--- src/rtl/ddr3_ring_sched_pkg.sv ---
`default_nettype none
// ============================================================================
// Module   : ddr3_ring_pkg
// Purpose  : Shared types and constants for the DDR3 ring-FIFO scheduler:
//            scheduler state encoding, operation identifiers and counter
//            widths.
// Revision : 1.0  initial release
// ============================================================================
package ddr3_ring_pkg;

    localparam int REGION_W = 16;            // ring size in blocks
    localparam int FILL_W   = REGION_W + 1;  // fill must be able to hold region_blocks itself
    localparam int BLOCK_W  = 24;            // dwords per block

    localparam logic OP_WR = 1'b0;
    localparam logic OP_RD = 1'b1;

    typedef enum logic [2:0] {
        ST_IDLE     = 3'd0,
        ST_WR_RUN   = 3'd1,
        ST_WR_DRAIN = 3'd2,
        ST_RD_RUN   = 3'd3,
        ST_RD_DRAIN = 3'd4
    } state_t;

endpackage
`default_nettype wire

--- src/rtl/ddr3_ring_sched_if.sv ---
`default_nettype none
// ============================================================================
// Module   : ddr3_ring_sched_if
// Purpose  : Bundles the configuration, PPFIFO handshake and application-
//            interface signals of the ring scheduler.
//            slave  : scheduler side (consumes i_*, drives o_*)
//            master : surrounding logic (drives i_*, consumes o_*)
// Revision : 1.0  initial release
// ============================================================================
interface ddr3_ring_sched_if
    import ddr3_ring_pkg::*;
#(
    parameter int MEM_ADDR_DEPTH = 28
) ();
    localparam int AW = MEM_ADDR_DEPTH - 2;

    logic                i_enable;
    logic                i_flush;
    logic [AW-1:0]       i_base_dword_addr;
    logic [REGION_W-1:0] i_region_blocks;
    logic [BLOCK_W-1:0]  i_block_dwords;
    logic                i_app_idle;
    logic                i_ingress_rdy;
    logic [1:0]          i_egress_rdy;
    logic                o_ingress_en;
    logic [AW-1:0]       o_ingress_dword_addr;
    logic                i_ingress_stb;
    logic                o_egress_en;
    logic [AW-1:0]       o_egress_dword_addr;
    logic                i_egress_stb;
    logic [FILL_W-1:0]   o_fill_blocks;
    logic                o_full;
    logic                o_empty;
    logic                o_busy;
    logic                o_err;

    modport slave (
        input  i_enable, i_flush, i_base_dword_addr, i_region_blocks,
               i_block_dwords, i_app_idle, i_ingress_rdy, i_egress_rdy,
               i_ingress_stb, i_egress_stb,
        output o_ingress_en, o_ingress_dword_addr, o_egress_en,
               o_egress_dword_addr, o_fill_blocks, o_full, o_empty,
               o_busy, o_err
    );

    modport master (
        output i_enable, i_flush, i_base_dword_addr, i_region_blocks,
               i_block_dwords, i_app_idle, i_ingress_rdy, i_egress_rdy,
               i_ingress_stb, i_egress_stb,
        input  o_ingress_en, o_ingress_dword_addr, o_egress_en,
               o_egress_dword_addr, o_fill_blocks, o_full, o_empty,
               o_busy, o_err
    );

endinterface
`default_nettype wire

--- src/rtl/ddr3_ring_sched_ring_ptr.sv ---
`default_nettype none
// ============================================================================
// Module   : ring_ptr
// Purpose  : One ring pointer: block index plus matching dword address.
//            load    -> index 0, address = base
//            advance -> step one block, wrapping to base at region end
// Ports    : clk, rst, load, advance, base, block_dwords, region_blocks,
//            addr (current block start address)
// Revision : 1.0  initial release
// ============================================================================
module ring_ptr
    import ddr3_ring_pkg::*;
#(
    parameter int AW = 26
) (
    input  logic                clk,
    input  logic                rst,
    input  logic                load,
    input  logic                advance,
    input  logic [AW-1:0]       base,
    input  logic [BLOCK_W-1:0]  block_dwords,
    input  logic [REGION_W-1:0] region_blocks,
    output logic [AW-1:0]       addr
);

    logic [REGION_W-1:0] r_idx;
    logic [AW-1:0]       r_addr;
    logic [AW-1:0]       w_step;
    logic                w_wrap;

    // The address is tracked incrementally so no idx*block multiply is needed.
    generate
        if (AW > BLOCK_W) begin : g_step_wide
            assign w_step = {{(AW-BLOCK_W){1'b0}}, block_dwords};
        end else begin : g_step_narrow
            assign w_step = block_dwords[AW-1:0];
        end
    endgenerate

    assign w_wrap = (({1'b0, r_idx} + (REGION_W+1)'(1)) == {1'b0, region_blocks});
    assign addr   = r_addr;

    always_ff @(posedge clk) begin
        if (rst) begin
            r_idx  <= '0;
            r_addr <= '0;
        end else if (load) begin
            r_idx  <= '0;
            r_addr <= base;
        end else if (advance) begin
            if (w_wrap) begin
                r_idx  <= '0;
                r_addr <= base;
            end else begin
                r_idx  <= r_idx + REGION_W'(1);
                r_addr <= r_addr + w_step;
            end
        end
    end

endmodule
`default_nettype wire

--- src/rtl/ddr3_ring_sched.sv ---
`default_nettype none
// ============================================================================
// Module   : ddr3_ring_sched
// Purpose  : Schedules block writes (ingress PPFIFO -> DDR3) and block reads
//            (DDR3 -> egress PPFIFO) so a DDR3 region behaves as a ring FIFO.
//            Arbitrates between the two, counts data strobes, tracks the
//            ring pointers and fill level, flags strobe errors.
// Ports    : clk, rst           - clock, synchronous active-high reset
//            bus (slave)        - config, PPFIFO ready/strobe, app idle,
//                                 enables/addresses, fill and status flags
// Revision : 1.0  initial release
// ============================================================================
module ddr3_ring_sched
    import ddr3_ring_pkg::*;
#(
    parameter int MEM_ADDR_DEPTH = 28
) (
    input  logic             clk,
    input  logic             rst,
    ddr3_ring_sched_if.slave bus
);

    localparam int AW = MEM_ADDR_DEPTH - 2;

    state_t              r_state;
    logic                r_last_op;
    logic                r_init;
    logic [BLOCK_W-1:0]  r_cnt;
    logic [FILL_W-1:0]   r_fill;
    logic                r_full;
    logic                r_empty;
    logic                r_busy;
    logic                r_err;
    logic                r_ingress_en;
    logic                r_egress_en;
    logic [AW-1:0]       r_ingress_addr;
    logic [AW-1:0]       r_egress_addr;

    logic [AW-1:0]       w_wr_addr;
    logic [AW-1:0]       w_rd_addr;
    logic [AW-1:0]       w_wr_start_addr;
    logic [AW-1:0]       w_rd_start_addr;
    logic                w_idle;
    logic                w_flush;
    logic                w_load;
    logic                w_wr_done;
    logic                w_rd_done;
    logic                w_wr_elig;
    logic                w_rd_elig;
    logic                w_take_wr;
    logic                w_take_rd;
    logic                w_stray;
    logic [BLOCK_W:0]    w_cnt_inc;
    logic                w_cnt_last;
    logic [FILL_W-1:0]   w_fill_nxt;

    assign w_idle    = (r_state == ST_IDLE);
    assign w_flush   = bus.i_flush && w_idle;
    // Pointers pick up the base on the first cycle out of reset and on flush.
    assign w_load    = r_init || w_flush;
    assign w_wr_done = (r_state == ST_WR_DRAIN) && bus.i_app_idle;
    assign w_rd_done = (r_state == ST_RD_DRAIN) && bus.i_app_idle;

    assign w_wr_elig = bus.i_enable && !r_full && bus.i_ingress_rdy && bus.i_app_idle;
    assign w_rd_elig = bus.i_enable && !r_empty && (|bus.i_egress_rdy) && bus.i_app_idle;
    assign w_take_wr = w_wr_elig && (!w_rd_elig || (r_last_op == OP_RD));
    assign w_take_rd = w_rd_elig && !w_take_wr;

    // The pointers still hold their reset value during the init cycle, so an
    // operation launched then must use the base directly.
    assign w_wr_start_addr = r_init ? bus.i_base_dword_addr : w_wr_addr;
    assign w_rd_start_addr = r_init ? bus.i_base_dword_addr : w_rd_addr;

    // Any strobe outside its own RUN state is an error; excess strobes land in
    // DRAIN because RUN is left on the strobe that completes the block.
    assign w_stray = (bus.i_ingress_stb && (r_state != ST_WR_RUN)) ||
                     (bus.i_egress_stb  && (r_state != ST_RD_RUN));

    assign w_cnt_inc  = {1'b0, r_cnt} + (BLOCK_W+1)'(1);
    assign w_cnt_last = (w_cnt_inc == {1'b0, bus.i_block_dwords});

    always_comb begin
        w_fill_nxt = r_fill;
        if (w_flush) begin
            w_fill_nxt = '0;
        end else if (w_wr_done) begin
            w_fill_nxt = r_fill + FILL_W'(1);
        end else if (w_rd_done) begin
            w_fill_nxt = r_fill - FILL_W'(1);
        end
    end

    ring_ptr #(.AW(AW)) u_wr_ptr (
        .clk           (clk),
        .rst           (rst),
        .load          (w_load),
        .advance       (w_wr_done),
        .base          (bus.i_base_dword_addr),
        .block_dwords  (bus.i_block_dwords),
        .region_blocks (bus.i_region_blocks),
        .addr          (w_wr_addr)
    );

    ring_ptr #(.AW(AW)) u_rd_ptr (
        .clk           (clk),
        .rst           (rst),
        .load          (w_load),
        .advance       (w_rd_done),
        .base          (bus.i_base_dword_addr),
        .block_dwords  (bus.i_block_dwords),
        .region_blocks (bus.i_region_blocks),
        .addr          (w_rd_addr)
    );

    always_ff @(posedge clk) begin
        if (rst) begin
            r_state        <= ST_IDLE;
            r_last_op      <= OP_RD;
            r_init         <= 1'b1;
            r_cnt          <= '0;
            r_fill         <= '0;
            r_full         <= 1'b0;
            r_empty        <= 1'b1;
            r_busy         <= 1'b0;
            r_err          <= 1'b0;
            r_ingress_en   <= 1'b0;
            r_egress_en    <= 1'b0;
            r_ingress_addr <= '0;
            r_egress_addr  <= '0;
        end else begin
            r_init  <= 1'b0;
            r_fill  <= w_fill_nxt;
            r_full  <= (w_fill_nxt == {1'b0, bus.i_region_blocks});
            r_empty <= (w_fill_nxt == '0);

            if (w_flush) begin
                r_err <= 1'b0;
            end else if (w_stray) begin
                r_err <= 1'b1;
            end

            case (r_state)
                ST_IDLE: begin
                    if (!w_flush) begin
                        if (w_take_wr) begin
                            r_state        <= ST_WR_RUN;
                            r_busy         <= 1'b1;
                            r_ingress_en   <= 1'b1;
                            r_ingress_addr <= w_wr_start_addr;
                            r_cnt          <= '0;
                        end else if (w_take_rd) begin
                            r_state       <= ST_RD_RUN;
                            r_busy        <= 1'b1;
                            r_egress_en   <= 1'b1;
                            r_egress_addr <= w_rd_start_addr;
                            r_cnt         <= '0;
                        end
                    end
                end
                ST_WR_RUN: begin
                    if (bus.i_ingress_stb) begin
                        r_cnt        <= w_cnt_inc[BLOCK_W-1:0];
                        r_ingress_en <= 1'b0;
                        if (w_cnt_last) begin
                            r_state <= ST_WR_DRAIN;
                        end
                    end
                end
                ST_WR_DRAIN: begin
                    if (w_wr_done) begin
                        r_state   <= ST_IDLE;
                        r_busy    <= 1'b0;
                        r_last_op <= OP_WR;
                    end
                end
                ST_RD_RUN: begin
                    if (bus.i_egress_stb) begin
                        r_cnt       <= w_cnt_inc[BLOCK_W-1:0];
                        r_egress_en <= 1'b0;
                        if (w_cnt_last) begin
                            r_state <= ST_RD_DRAIN;
                        end
                    end
                end
                ST_RD_DRAIN: begin
                    if (w_rd_done) begin
                        r_state   <= ST_IDLE;
                        r_busy    <= 1'b0;
                        r_last_op <= OP_RD;
                    end
                end
                default: begin
                    r_state <= ST_IDLE;
                    r_busy  <= 1'b0;
                end
            endcase
        end
    end

    assign bus.o_ingress_en         = r_ingress_en;
    assign bus.o_ingress_dword_addr = r_ingress_addr;
    assign bus.o_egress_en          = r_egress_en;
    assign bus.o_egress_dword_addr  = r_egress_addr;
    assign bus.o_fill_blocks        = r_fill;
    assign bus.o_full               = r_full;
    assign bus.o_empty              = r_empty;
    assign bus.o_busy               = r_busy;
    assign bus.o_err                = r_err;

endmodule
`default_nettype wire

--- src/flat_wrapper.sv ---
// flat-port wrapper written by rule: the top's interface ports become plain ports
module ddr3_ring_sched_flat import ddr3_ring_pkg::*;
#(
    parameter int MEM_ADDR_DEPTH = 28
)
  (clk, rst, bus_i_enable, bus_i_flush, bus_i_base_dword_addr, bus_i_region_blocks, bus_i_block_dwords, bus_i_app_idle, bus_i_ingress_rdy, bus_i_egress_rdy, bus_i_ingress_stb, bus_i_egress_stb, bus_o_ingress_en, bus_o_ingress_dword_addr, bus_o_egress_en, bus_o_egress_dword_addr, bus_o_fill_blocks, bus_o_full, bus_o_empty, bus_o_busy, bus_o_err);
  ddr3_ring_sched_if #(.MEM_ADDR_DEPTH(MEM_ADDR_DEPTH)) bus_i ();
  input  logic clk;
  input  logic rst;
  input wire logic [$bits(bus_i.i_enable)-1:0] bus_i_enable;
  input wire logic [$bits(bus_i.i_flush)-1:0] bus_i_flush;
  input wire logic [$bits(bus_i.i_base_dword_addr)-1:0] bus_i_base_dword_addr;
  input wire logic [$bits(bus_i.i_region_blocks)-1:0] bus_i_region_blocks;
  input wire logic [$bits(bus_i.i_block_dwords)-1:0] bus_i_block_dwords;
  input wire logic [$bits(bus_i.i_app_idle)-1:0] bus_i_app_idle;
  input wire logic [$bits(bus_i.i_ingress_rdy)-1:0] bus_i_ingress_rdy;
  input wire logic [$bits(bus_i.i_egress_rdy)-1:0] bus_i_egress_rdy;
  input wire logic [$bits(bus_i.i_ingress_stb)-1:0] bus_i_ingress_stb;
  input wire logic [$bits(bus_i.i_egress_stb)-1:0] bus_i_egress_stb;
  output wire logic [$bits(bus_i.o_ingress_en)-1:0] bus_o_ingress_en;
  output wire logic [$bits(bus_i.o_ingress_dword_addr)-1:0] bus_o_ingress_dword_addr;
  output wire logic [$bits(bus_i.o_egress_en)-1:0] bus_o_egress_en;
  output wire logic [$bits(bus_i.o_egress_dword_addr)-1:0] bus_o_egress_dword_addr;
  output wire logic [$bits(bus_i.o_fill_blocks)-1:0] bus_o_fill_blocks;
  output wire logic [$bits(bus_i.o_full)-1:0] bus_o_full;
  output wire logic [$bits(bus_i.o_empty)-1:0] bus_o_empty;
  output wire logic [$bits(bus_i.o_busy)-1:0] bus_o_busy;
  output wire logic [$bits(bus_i.o_err)-1:0] bus_o_err;
  assign bus_i.i_enable = bus_i_enable;
  assign bus_i.i_flush = bus_i_flush;
  assign bus_i.i_base_dword_addr = bus_i_base_dword_addr;
  assign bus_i.i_region_blocks = bus_i_region_blocks;
  assign bus_i.i_block_dwords = bus_i_block_dwords;
  assign bus_i.i_app_idle = bus_i_app_idle;
  assign bus_i.i_ingress_rdy = bus_i_ingress_rdy;
  assign bus_i.i_egress_rdy = bus_i_egress_rdy;
  assign bus_i.i_ingress_stb = bus_i_ingress_stb;
  assign bus_i.i_egress_stb = bus_i_egress_stb;
  assign bus_o_ingress_en = bus_i.o_ingress_en;
  assign bus_o_ingress_dword_addr = bus_i.o_ingress_dword_addr;
  assign bus_o_egress_en = bus_i.o_egress_en;
  assign bus_o_egress_dword_addr = bus_i.o_egress_dword_addr;
  assign bus_o_fill_blocks = bus_i.o_fill_blocks;
  assign bus_o_full = bus_i.o_full;
  assign bus_o_empty = bus_i.o_empty;
  assign bus_o_busy = bus_i.o_busy;
  assign bus_o_err = bus_i.o_err;
  ddr3_ring_sched #(.MEM_ADDR_DEPTH(MEM_ADDR_DEPTH)) u_core (.clk(clk), .rst(rst), .bus(bus_i));
endmodule
--- config.mk ---
export PLATFORM = ihp-sg13g2
export DESIGN_NAME = ddr3_ring_sched_flat
export DESIGN_NICKNAME = d
export VERILOG_FILES = /design/src/rtl/ddr3_ring_sched_pkg.sv /design/src/rtl/ddr3_ring_sched_if.sv /design/src/rtl/ddr3_ring_sched_ring_ptr.sv /design/src/rtl/ddr3_ring_sched.sv /design/src/flat_wrapper.sv
export SDC_FILE = /design/constraint.sdc
export NUM_CORES = 1
export LEC_CHECK = 0
export ABC_AREA = 1
export BUFFER_PORTS_ARGS = -buffer_cell sg13g2_buf_1
export CAP_MARGIN = 20
export CORE_MARGIN = 20
export CORE_UTILIZATION = 55
export CTS_BUF_LIST = sg13g2_buf_4 sg13g2_buf_8 sg13g2_buf_16
export DETAILED_ROUTE_END_ITERATION = 6
export MAX_ROUTING_LAYER = Metal4
export PLACE_DENSITY_LB_ADDON = 0.05
export SYNTH_ARGS = -nofsm -noshare
export SYNTH_HDL_FRONTEND = slang
export SYNTH_HIERARCHICAL = 1
export SYNTH_SLANG_ARGS = --single-unit
--- constraint.sdc ---
create_clock -name clk -period 5.7 [get_ports clk]
set_input_delay 0.285 -clock clk [delete_from_list [all_inputs] [get_ports clk]]
set_output_delay 0.285 -clock clk [all_outputs]
set_load 0.02 [all_outputs]
==> Word level (Yosys, flattened, before mapping) <==
Cells that the tools add are included.
{ "word_totals": {"latchBits": 0, "regBits": 188, "mem_bits_ro": 0, "n_memories": 0, "ramBits": 0, "word_cells": 136} }
{ "classes": {"n_shift": 0, "div_mod_pow": 0, "n_reduce_logical": 40, "n_addsub": 9, "n_bitwise": 3, "eq_ne": 21, "n_mux": 46, "n_lt_le_gt_ge": 0, "multipliers": 0} }
{ "ops": {"columns": ["cell", "count"], "rows": [
  ["$mux W26", 8],
  ["$mux W24", 5],
  ["$pmux W24 S3", 1],
  ["$add A26 B24 Y26", 2],
  ["$eq A17 B16 Y1", 3],
  ["$mux W17", 3],
  ["$add A16 B1 Y17 const B", 2],
  ["$add A16 B1 Y16 const B", 2],
  ["$mux W16", 2],
  ["$mux W3", 9],
  ["$add A24 B1 Y25 const B", 1],
  ["$eq A25 B24 Y1", 1],
  ["$add A17 B1 Y17 const B", 1],
  ["$logic_not A17 Y1", 1],
  ["$sub A17 B1 Y17 const B", 1],
  ["$ne A2 B2 Y1 const B", 8],
  ["$pmux W3 S5", 1],
  ["$reduce_and A5 Y1", 3],
  ["$logic_and A1 B1 Y1", 13],
  ["$mux W1", 13],
  ["$reduce_bool A2 Y1", 5],
  ["$reduce_and A4 Y1", 2],
  ["$reduce_and A8 Y1", 1],
  ["$reduce_or A2 Y1", 4],
  ["other kinds (15)", 27]
]} }

==> Depth between registers and ports, before layout <==
Gate-level depths: netlist of the first run.
{ "logic_depth": {"depth_word": 13, "ltp_mapped": 32, "ltp_nobuf": 30} }

==> By module <==
The synthesis of the first run kept the hierarchy.
{ "by_module_without_submodules": {"columns": ["module", "seq_area_each_um2", "cells_each", "n_inst", "area_each_um2"], "rows": [
  ["ddr3_ring_sched", 5094.8, 939, 1, 11952.5],
  ["ring_ptr (u_core.u_wr_ptr)", 2057.5, 498, 1, 6261.0],
  ["ring_ptr (u_core.u_rd_ptr)", 2057.5, 476, 1, 6146.6]
]} }

==> Least setup slack after synthesis of the first run <==
No wires, ideal clock.
{ "synth_path": {"path_type": "reg2reg", "from": "register u_core.u_rd_ptr.r_idx[0]", "to": "register u_core.u_rd_ptr.r_addr[23], in the netlist u_core/u_rd_ptr/addr[23]", "synth_period_minus_slack_ps": 2325, "t_arrival_ps": 2196, "required_time_ps": 5571, "setup_ps": 129, "path_slack_ps": 3375, "stages_incl_launch_ff": 32, "path_cell_list": "dfrbpq_1 nand2_2 nor2_2 inv_2 nor2_2 inv_2 nor2_2 inv_2 nor2_2 inv_2 nor2_2 inv_2 nor2_2 inv_2 nor2_2 inv_2 nor2_2 inv_2 nor2_2 inv_2 nor2_1 xnor2_1 xor2_1 nor3_1 nand3_1 nor4_2 nor2_2 buf_8 buf_16 o21ai_1 nand2b_2 a21oi_2"} }
{ "synth_via": {"elab_chain_cells": 5} }
{ "synth_lines": {"columns": ["element", "line_no", "text"], "rows": [
  ["start, declared", "ddr3_ring_sched_ring_ptr.sv:26", "logic [REGION_W-1:0] r_idx;"],
  ["start signal, assigned", "ddr3_ring_sched_ring_ptr.sv:55", "r_idx <= r_idx + REGION_W'(1);"],
  ["$add A16 B1 Y17", "ddr3_ring_sched_ring_ptr.sv:40", "assign w_wrap = (({1'b0, r_idx} + (REGION_W+1)'(1)) == {1'b0, region_blocks});"],
  ["$eq A17 B16 Y1", "ddr3_ring_sched_ring_ptr.sv:40", null],
  ["$mux W26", "ddr3_ring_sched_ring_ptr.sv:51", "if (w_wrap) begin"],
  ["$mux W26", "ddr3_ring_sched_ring_ptr.sv:50", "end else if (advance) begin"],
  ["$mux W26", "ddr3_ring_sched_ring_ptr.sv:47", "end else if (load) begin"],
  ["end signal, assigned", "ddr3_ring_sched_ring_ptr.sv:49", "r_addr <= base;"],
  ["end signal, assigned", "ddr3_ring_sched_ring_ptr.sv:53", "r_addr <= base;"],
  ["end signal, assigned", "ddr3_ring_sched_ring_ptr.sv:56", "r_addr <= r_addr + w_step;"],
  ["end, declared", "ddr3_ring_sched_ring_ptr.sv:27", "logic [AW-1:0] r_addr;"]
]} }
No other way between the ends. The select of a mux whose other input is x is not followed.
A chain may end at the register's enable or synchronous reset.

==> Worst setup path in the final report of the first run <==
{ "layout_path": {"from": "register u_core.u_rd_ptr.r_idx[0]", "to": "register u_core.u_rd_ptr.r_addr[0], in the netlist u_core/u_rd_ptr/addr[0]"} }
Same word-level chain as after synthesis.

==> metrics, run 1 <==
Final Critical Period=2865 ps; Levels on crit path=31; CP startpoint kind=register; design area=0.02816 mm2; # diodes=0; vias in the first global route=12920; Worst Path Buf+Inv=11; Chip Height=250.5 um; Slew HR=0.8124; initial antenna violation count=0; critical path capture point type=register; failing checks=fanout limit; DRC violations left=0; crit path to=u_core/u_rd_ptr/addr[0]; DPL Wire Length=43040 um; pins over their slew limit=0; Post-Synthesis Cells=1913; Max IR drop VDD=10.20 mV; outcome=finished, violations left; Worst Slack Setup Final=2835 ps; top cells by count, synth=315 x nand2_1, 292 x inv_1, 198 x o21ai_1; Synth cell types=37; Reg area=0.009210 mm2; Rows=54; worst-margin pin slew=470.3 ps; Synth top area share=0.3781; Max Cap Viol=0; ANT nets after route=0; DRT iter0 DRCs=716; IO Port Bufs=150; cell mode on critical path=nor2_2; Lkg Pwr=1038 nW; largest net degree at the start of global routing=17; Critical Path AT=3110 ps; RSZ-0062 raised after global routing=no; Worst EP required=5940 ps; H-tree levels=5; Layout Cells excl Fill=2320; Achievable Freq=349.0 MHz; mapped cell area=0.02436 mm2; average routed wire per standard cell=22.80 um; Seq/Total Area, Yosys=0.3781; final worst-path cycle share=0.5027; endpoints failing setup=0; nets=2394; R2R Path End=u_core/u_rd_ptr/addr[0]; critical path launch point=u_core/u_rd_ptr/r_idx[0]; Pre-antenna DRT Iters=4; CTS tree=built; PwrDens=143.2 mW/mm2; CP top delay family=simple AND/OR/NAND/NOR gates; # resized after CTS=0; Post-DP Area=0.02664 mm2; core area=0.04291 mm2; Syn Area/Cell=12.73 um2; Min-Delay Path Class=in -> reg; Clock Sinks=188; num ports=151; maximum clock insertion buffer count=3; Yosys top cell by area=dfrbpq_1; die width=250.5 um; R2R setup slack=2830 ps; Synth warnings=6; Filler cells=2327; max-fanout violation count=1; R2R cell count=31; Setup TNS Final=0 ps; Crit Path Class=reg -> reg; top post-synthesis cells by area=dfrbpq_1 38%, nand2_1 9.4%, o21ai_1 7.4%; Multi-input gate area=0.01256 mm2; GRT Util Overall=0.1535; cts hold-fix bufs=0; Top FF cell, synth=dfrbpq_1; Final Hold Fails=0; worst reg2reg path startpoint=u_core/u_rd_ptr/r_idx[0]; vias post-DR=13040; die area=0.06273 mm2; synth-to-layout area growth=15.61%; Yosys reg bits=188; pre-CTS setup slack=2852 ps; hold wc startpoint=bus_i_flush; clk_skew=7.134 ps; Skew-Pair Late Insertion Delay=370 ps; clock-pin slew on the worst setup and hold paths=30 ps; layout cell share with drive strength beyond 1=0.05431; maximum fanout along the worst path=8; placed cells=2267; first-pass GRT wire length=82430 um; post-CTS setup buffers=0; crit-path max cell delay=250 ps; top-count cell post-synth=nand2_1; initial core utilization=0.5677; Critical-path top delay cell=dfrbpq_1; clock root buffer=buf_8; total CTS buffers=49; WL final=52900 um; routed vias/inst=5.622; Final GP Congestion=0.6624; Overflow after GRT=0; # Taps=0
[final cells by class]
type,instances,area share
clock inverters,4,0.0007730
multi-input cells,1339,0.4459
flip-flops and latches,188,0.3270
clock buffers,49,0.05340
repair buffers,247,0.06365
tie cells,188,0.04844
inverters,305,0.06088
[power breakdown]
part / total (W) / switching (W) / internal, W
Combinational: 0.000769 / 0.000499 / 0.000270
Clock: 0.00127 / 0.000434 / 0.000835
Sequential: 0.00199 / 0.0000676 / 0.00193
[cells in the final DEF, fill, tap and decap left out, drive strengths merged, types with 16 or more instances in the layout]
cell type / instances
o21ai: 198
xor2: 60
a21o: 22
buf: 296
dfrbpq: 188
nor2: 182
nor2b: 16
tiehi: 188
nand2: 333
nor3: 26
a22oi: 48
or2: 18
nand4: 16
nand3: 83
inv: 309
xnor2: 78
a21oi: 180
nand2b: 46
[how the worst min path moves through the flow]
| stage | cells past startpoint | to |
|---|---|---|
| 5_1_grt | 2 | u_core/bus.o_err |
| 3_5_place_dp | 2 | u_core/bus.o_egress_dword_addr[10] |
| 3_3_place_gp | 2 | u_core/bus.o_ingress_dword_addr[11] |
| 4_1_cts | 2 | u_core/bus.o_err |
| 6_report | 2 | u_core/bus.o_err |
| 2_1_floorplan | 2 | u_core/r_cnt[16] |
[through the flow]
stage / utilization / hold WS (ps) / total power [W]
after CTS: 0.6563 / 109.4 / 0.004039
after global placement: 0.6208 / 274.4 / 0.002748
after global routing: 0.6563 / 118.2 / 0.004207
after floorplan: - / 283.3 / 0.002580
final: 0.6563 / 125.5 / 0.004034
after detailed placement: 0.6208 / 278.2 / 0.002767
[cell families (layout without fill, tap and decap cells)]
kind of cell	after synthesis	count (layout)	synth area share
buf+inv	383	605	0.1056
simple gates	742	742	0.2501
other cells	3	188	0.0008938
xor+xnor	138	138	0.08223
flops	188	188	0.3781
compound gates	459	459	0.1831
[layer usage]
| metal | routed length (um) | vias to the layer above | track usage |
|---|---|---|---|
| Metal1 | - | 6911 | - |
| Metal2 | 25840 | 5751 | 0.2639 |
| Metal3 | 24550 | 380 | 0.1847 |
| Metal4 | 2512 | 0 | 0.003350 |
| Metal5 | 0 | - | - |
[state kept, by name, indices dropped and copies added (netlist names)]
name,count
u_core/r_init,1
u_core/bus.o_fill_blocks,17
u_core/bus.o_busy,1
u_core/bus.o_egress_en,1
u_core/bus.o_err,1
u_core/bus.o_egress_dword_addr,26
u_core/u_wr_ptr/r_idx,16
u_core/u_wr_ptr/addr,26
u_core/bus.o_empty,1
u_core/r_cnt,24
u_core/r_last_op,1
u_core/bus.o_full,1
u_core/r_state,3
u_core/bus.o_ingress_dword_addr,26
u_core/u_rd_ptr/addr,26
u_core/u_rd_ptr/r_idx,16
u_core/bus.o_ingress_en,1
[worst register-to-register path, delay by kind of cell (launching register included)]
kind | cells | stage delay (ps)
xor+xnor | 2 | 220
flops | 1 | 250
buf+inv | 11 | 710
simple gates | 15 | 1340
compound gates | 3 | 260
Note: power is estimated with default switching activity, not from simulation.
==> run 2: changes to the inputs <==
==> constraint.sdc (replaced) <==
create_clock -name clk -period 2.8 [get_ports clk]
set_input_delay 0.14 -clock clk [delete_from_list [all_inputs] [get_ports clk]]
set_output_delay 0.14 -clock clk [all_outputs]
set_load 0.02 [all_outputs]
==> run 2 against run 1 <==
Effect of this change: sequential power rose by 100%; critical path type unchanged; design area rose by 1.5%; sequential share of layout area fell by 0.49 points; the run still ends with fanout limit unresolved; core utilization rose by 1.0 points; worst hold slack got worse by 85 ps; first-iteration DRC count rose by 23%.
==> metrics, run 2 (synthesized netlist as in run 1, its figures left out) <==
maximum clock insertion buffer count=3 (unchanged); most frequent cells in the layout=315 x nand2_1, 296 x inv_1, 267 x buf_1 (was 315 x nand2_1, 296 x inv_1, 247 x buf_1); Max IR drop VDD=10.87 mV (was 10.20 mV); Max Cap Viol=0 (unchanged); vias in the first global route=12990 (was 12920); Crit Path Class=reg -> reg (unchanged); crit-path max cell delay=220 ps (was 250 ps); Skew-Pair Late Insertion Delay=380 ps (was 370 ps); DRT iter0 DRCs=878 (was 716); die area=0.06273 mm2 (unchanged); clock root buffer=buf_8 (unchanged); CP top delay family=simple AND/OR/NAND/NOR gates (unchanged); final worst-path cycle share=0.9317 (was 0.5027); final core occ=0.6663 (was 0.6563); Post-DP Area=0.02674 mm2 (was 0.02664 mm2); Filler cells=2310 (was 2327); Setup TNS Final=0 ps (unchanged); # Taps=0 (unchanged); average routed wire per standard cell=22.59 um (was 22.80 um); clock-pin slew on the worst setup and hold paths=30 ps (about the same); Metal3 WL=24230 um (was 24550 um); worst-margin pin slew=356.9 ps (was 470.3 ps); Rows=54 (unchanged); max-fanout violation count=1 (unchanged); first-pass GRT wire length=83070 um (was 82430 um); vias post-DR=13390 (was 13040); layout cell share with drive strength beyond 1=0.06062 (was 0.05431); initial core utilization=0.5677 (unchanged); Seq pwr share=0.492 (was 0.494); critical path capture point type=register (unchanged); CTS tree=built (unchanged); endpoints failing setup=0 (unchanged); ANT nets after route=0 (unchanged); routed vias/inst=5.677 (was 5.622); # diodes=0 (unchanged); Final Critical Period=2609 ps (was 2865 ps); CP startpoint kind=register (unchanged); initial antenna violation count=0 (unchanged); synth-to-layout area growth=17.38% (was 15.61%); die width=250.5 um (unchanged); cell mode on critical path=nor2_2 (unchanged); switching pwr=0.002045 W (was 0.001001 W); Final GP Congestion=0.6632 (was 0.6624); R2R cell count=31 (unchanged); share of total power in the clock network=0.314 (was 0.315); Reg area=0.009212 mm2 (was 0.009210 mm2); IO Port Bufs=150 (unchanged); Logic pwr share=0.194 (was 0.191); PwrDens=288.5 mW/mm2 (was 143.2 mW/mm2); nets=2433 (was 2394); wire length on Metal4=2554 um (was 2512 um); GRT Util Overall=0.1545 (was 0.1535); WL final=53280 um (was 52900 um); design area=0.02859 mm2 (was 0.02816 mm2); Multi-input gate area=0.01258 mm2 (was 0.01256 mm2); Overflow after GRT=0 (unchanged); pins over their slew limit=0 (unchanged); largest net degree at the start of global routing=17 (unchanged); total CTS buffers=49 (unchanged); Critical Path AT=2870 ps (was 3110 ps); DRC violations left=0 (unchanged); Levels on crit path=31 (unchanged); Min-Delay Path Class=in -> reg (unchanged); Slew HR=0.8577 (was 0.8124); outcome=finished, violations left (unchanged); maximum fanout along the worst path=8 (unchanged); Chip Height=250.5 um (unchanged); Lkg Pwr=1017 nW (was 1038 nW); Final Hold Fails=0 (unchanged); commonest non-fill, non-tap cell in the layout=nand2_1 (unchanged); failing checks=fanout limit (unchanged); Worst EP required=3060 ps (was 5940 ps); Pre-antenna DRT Iters=5 (was 4); WHS Path Cells=3 (was 2); H-tree levels=5 (unchanged); WL Metal2=26490 um (was 25840 um); DPL Wire Length=42590 um (was 43040 um); clk_skew=18.43 ps (was 7.134 ps); Achievable Freq=383.3 MHz (was 349.0 MHz); P_int=0.006204 W (was 0.003032 W); Net Sw Frac=0.2479 (was 0.2481); Clock Sinks=188 (unchanged); core area=0.04291 mm2 (unchanged); Worst Path Buf+Inv=12 (was 11); num ports=151 (unchanged); Critical-path top delay cell=nor4_2 (was dfrbpq_1)
-- run 2: cell count changes in the layout (fill, tap and decap cells not counted) --
cell / change
nor3_1: -2
buf_2: +9
dfrbpq_1: -1
dlygate4sd3_1: +6
buf_1: +20
nor2_1: -1
buf_4: +1
nor2_2: +1
dfrbpq_2: +1
buf_8: +3
nor3_2: +2
-- run 2: tightest hold or removal path, delay by kind of cell --
kind | cells | cell delay, ps
AOI/OAI and AO/OA | 2 | 140
buffers and inverters | 1 | 100
-- run 2: path summary, 6_finish.rpt --
path / start / end / slack, ps
worst min register to register: u_core/bus.o_egress_dword_addr[13] / u_core/bus.o_egress_dword_addr[13] / 280
worst max-delay path: u_core/u_rd_ptr/r_idx[1] / u_core/u_rd_ptr/addr[3] / 190
worst min-delay path: bus_i_base_dword_addr[8] / u_core/u_wr_ptr/addr[8] / 40
worst max register to register: u_core/u_rd_ptr/r_idx[1] / u_core/u_rd_ptr/addr[3] / 190
-- run 2: power groups by stage --
stage | clock [W] | sequential (W) | combinational (W)
finish | 0.00259 | 0.00406 | 0.00160
global route | 0.00274 | 0.00408 | 0.00179
CTS | 0.00261 | 0.00406 | 0.00155
detailed placement | 0 | 0.00409 | 0.00154
global placement | 0 | 0.00409 | 0.00151
floorplan | 0 | 0.00407 | 0.00118
-- run 2: layer usage --
layer   part of all wire  global-route usage
Metal2              0.50              0.2702
Metal3              0.45              0.1821
Metal4             0.048            0.003769
Metal5                 0                   -
-- run 2: repair_timing --
item	in CTS	in global routing
endpoints found under the hold margin	1	5
setup endpoints to repair	1	57
resized for setup	0	13
setup buffers	1	19
pin swaps	2	16
hold buffers	1	5
-- run 2: layout make-up --
| type | instances | share of cell area |
|---|---|---|
| clock buffer | 49 | 0.05260 |
| timing repair buffer | 286 | 0.07703 |
| tie | 188 | 0.04772 |
| clock inverter | 4 | 0.0007614 |
| inverter | 305 | 0.05996 |
| multi-input combinational | 1339 | 0.4398 |
| sequential | 188 | 0.3221 |
-- run 2: per-stage QoR --
| stage | worst slack, ps | power (W) | std cells | hold slack (ps) |
|---|---|---|---|---|
| finish | 191.2 | 0.008250 | 2359 | 40.64 |
| global route | -57.80 | 0.008606 | 2359 | 2.735 |
| CTS | 3.998 | 0.008222 | 2335 | 5.463 |
| detailed placement | 45.46 | 0.005636 | 2280 | 277.4 |
| global placement | 202.1 | 0.005594 | 2280 | 273.4 |
| floorplan | 475.5 | 0.005252 | 2098 | 172.2 |
==> run 3: changes to the inputs <==
==> constraint.sdc (replaced) <==
create_clock -name clk -period 3.2 [get_ports clk]
set_input_delay 0.16 -clock clk [delete_from_list [all_inputs] [get_ports clk]]
set_output_delay 0.16 -clock clk [all_outputs]
set_load 0.02 [all_outputs]
==> run 3 against run 2 <==
Effect of this change: the run still ends with fanout limit unresolved; wire length barely moved; clock skew shrank 11 ps; sequential share of layout area up 0.43 points; combinational power decreased by 14%; sequential power decreased by 12%; fmax down 7.6%; global-route usage is 0.064 points higher.
==> metrics, run 3 (synthesized netlist as in run 1, its figures left out) <==
clock-pin slew on the worst setup and hold paths=30 ps (about the same); Max Cap Viol=0 (unchanged); GRT Util Overall=0.1552 (was 0.1545); Reg area=0.009210 mm2 (was 0.009212 mm2); RSZ-0062 raised after global routing=no; final worst-path cycle share=0.8823 (was 0.9317); H-tree levels=5 (unchanged); CP top delay family=simple AND/OR/NAND/NOR gates (unchanged); Max IR drop VDD=4.635 mV (was 10.87 mV); # Taps=0 (unchanged); vias in the first global route=13060 (was 12990); Final GP Congestion=0.6634 (was 0.6632); PwrDens=255.1 mW/mm2 (was 288.5 mW/mm2); Crit Path Class=reg -> reg (unchanged); core area=0.04291 mm2 (unchanged); maximum fanout along the worst path=8 (unchanged); Final Hold Fails=0 (unchanged); largest net degree at the start of global routing=17 (unchanged); outcome=finished, violations left (unchanged); worst reg2reg path startpoint=u_core/u_rd_ptr/r_idx[0] (was u_core/u_rd_ptr/r_idx[1]); clock root buffer=buf_8 (unchanged); Chip Height=250.5 um (unchanged); IO Port Bufs=150 (unchanged); Slew HR=0.8550 (was 0.8577); CTS tree=built (unchanged); Setup TNS Final=0 ps (unchanged); post-CTS setup buffers=0 (was 1); max-fanout violation count=1 (unchanged); initial antenna violation count=0 (unchanged); Skew-Pair Late Insertion Delay=380 ps (about the same); ANT nets after route=0 (unchanged); die area=0.06273 mm2 (unchanged); first-pass GRT wire length=83510 um (was 83070 um); WL final=53320 um (was 53280 um); endpoints failing setup=0 (unchanged); clk_skew=7.327 ps (was 18.43 ps); total CTS buffers=49 (unchanged); Rows=54 (unchanged); Worst EP required=3450 ps (was 3060 ps); critical path launch point=u_core/u_rd_ptr/r_idx[0] (was u_core/u_rd_ptr/r_idx[1]); failing checks=fanout limit (unchanged); die width=250.5 um (unchanged); vias post-DR=13160 (was 13390); synth-to-layout area growth=15.80% (was 17.38%); hold slack=47.31 ps (was 40.64 ps); critical path capture point type=register (unchanged); average routed wire per standard cell=22.93 um (was 22.59 um); Pre-antenna DRT Iters=5 (unchanged); hold wc startpoint=bus_i_base_dword_addr[3] (was bus_i_base_dword_addr[8]); nets=2399 (was 2433); DRC violations left=0 (unchanged); CP startpoint kind=register (unchanged); num ports=151 (unchanged); worst-margin pin slew=363.7 ps (was 356.9 ps); commonest non-fill, non-tap cell in the layout=nand2_1 (unchanged); Overflow after GRT=0 (unchanged); initial core utilization=0.5677 (unchanged); Achievable Freq=354.2 MHz (was 383.3 MHz); Min-Delay Path Class=in -> reg (unchanged); routed vias/inst=5.661 (was 5.677); Worst Path Buf+Inv=11 (was 12); # diodes=0 (unchanged); cell mode on critical path=nor2_2 (unchanged); Critical Path AT=3070 ps (was 2870 ps); Filler cells=2338 (was 2310); DPL Wire Length=43000 um (was 42590 um); Critical-path top delay cell=dfrbpq_1 (was nor4_2); Clock Sinks=188 (unchanged); most frequent cells in the layout=315 x nand2_1, 296 x inv_1, 250 x buf_1 (was 315 x nand2_1, 296 x inv_1, 267 x buf_1); crit-path max cell delay=240 ps (was 220 ps); maximum clock insertion buffer count=3 (unchanged); Lkg Pwr=1034 nW (was 1017 nW); Multi-input gate area=0.01256 mm2 (was 0.01258 mm2); DRT iter0 DRCs=927 (was 878); layout cell share with drive strength beyond 1=0.05462 (was 0.06062); pins over their slew limit=0 (unchanged); Final Critical Period=2823 ps (was 2609 ps)
[run 3: power breakdown]
group	total, W	internal (W)	switching (W)
logic	0.00137	0.000483	0.000883
registers	0.00356	0.00343	0.000123
clock network	0.00228	0.00149	0.000786
[run 3: worst paths after layout]
kind                                                            to  depth (start not counted)  slack, ps
worst min register to register  u_core/bus.o_egress_dword_addr[23]                          2        280
worst max-delay path                       u_core/u_rd_ptr/addr[7]                         30        380
worst min-delay path                       u_core/u_wr_ptr/addr[3]                          3         50
worst max register to register             u_core/u_rd_ptr/addr[7]                         30        380
[run 3: metrics by stage]
stage	total power [W]	area, um2	std cells	utilization	worst slack [ps]
finish	0.007198	28210	2325	0.6574	376.8
detailed placement	0.004927	26670	2271	0.6215	418.5
floorplan	0.004595	25700	2098	-	875.5
CTS	0.007214	28210	2325	0.6574	409.9
global route	0.007512	28210	2325	0.6574	99.20
global placement	0.004890	26670	2271	0.6215	524.2
[run 3: worst register-to-register path, delay by kind of cell (launching register included)]
family | cells | stage delay, ps
AND/OR/NAND/NOR | 15 | 1340
AO/OA/AOI/OAI | 2 | 110
buffers and inverters | 11 | 750
flip-flops | 1 | 240
XOR/XNOR | 2 | 300
[run 3: area by class of cell]
class	count	share of cell area
clock buffers	49	0.05332
clock inverters	4	0.0007718
inverters	305	0.06078
multi-input cells	1339	0.4451
flip-flops and latches	188	0.3265
tie cells	188	0.04836
repair buffers	252	0.06521
[run 3: routing by layer]
metal,track usage,up-vias,routed length (um)
Metal4,0.002512,0,2289
Metal5,-,-,0
Metal3,0.1837,385,24400
Metal2,0.2715,5854,26630
Metal1,-,6922,-
[run 3: timing repair]
item                       in CTS  in global routing
hold buffers                    1                  0
gates resized for setup         0                  0
hold endpoints to repair        1                  0
setup endpoints to repair       0                  0
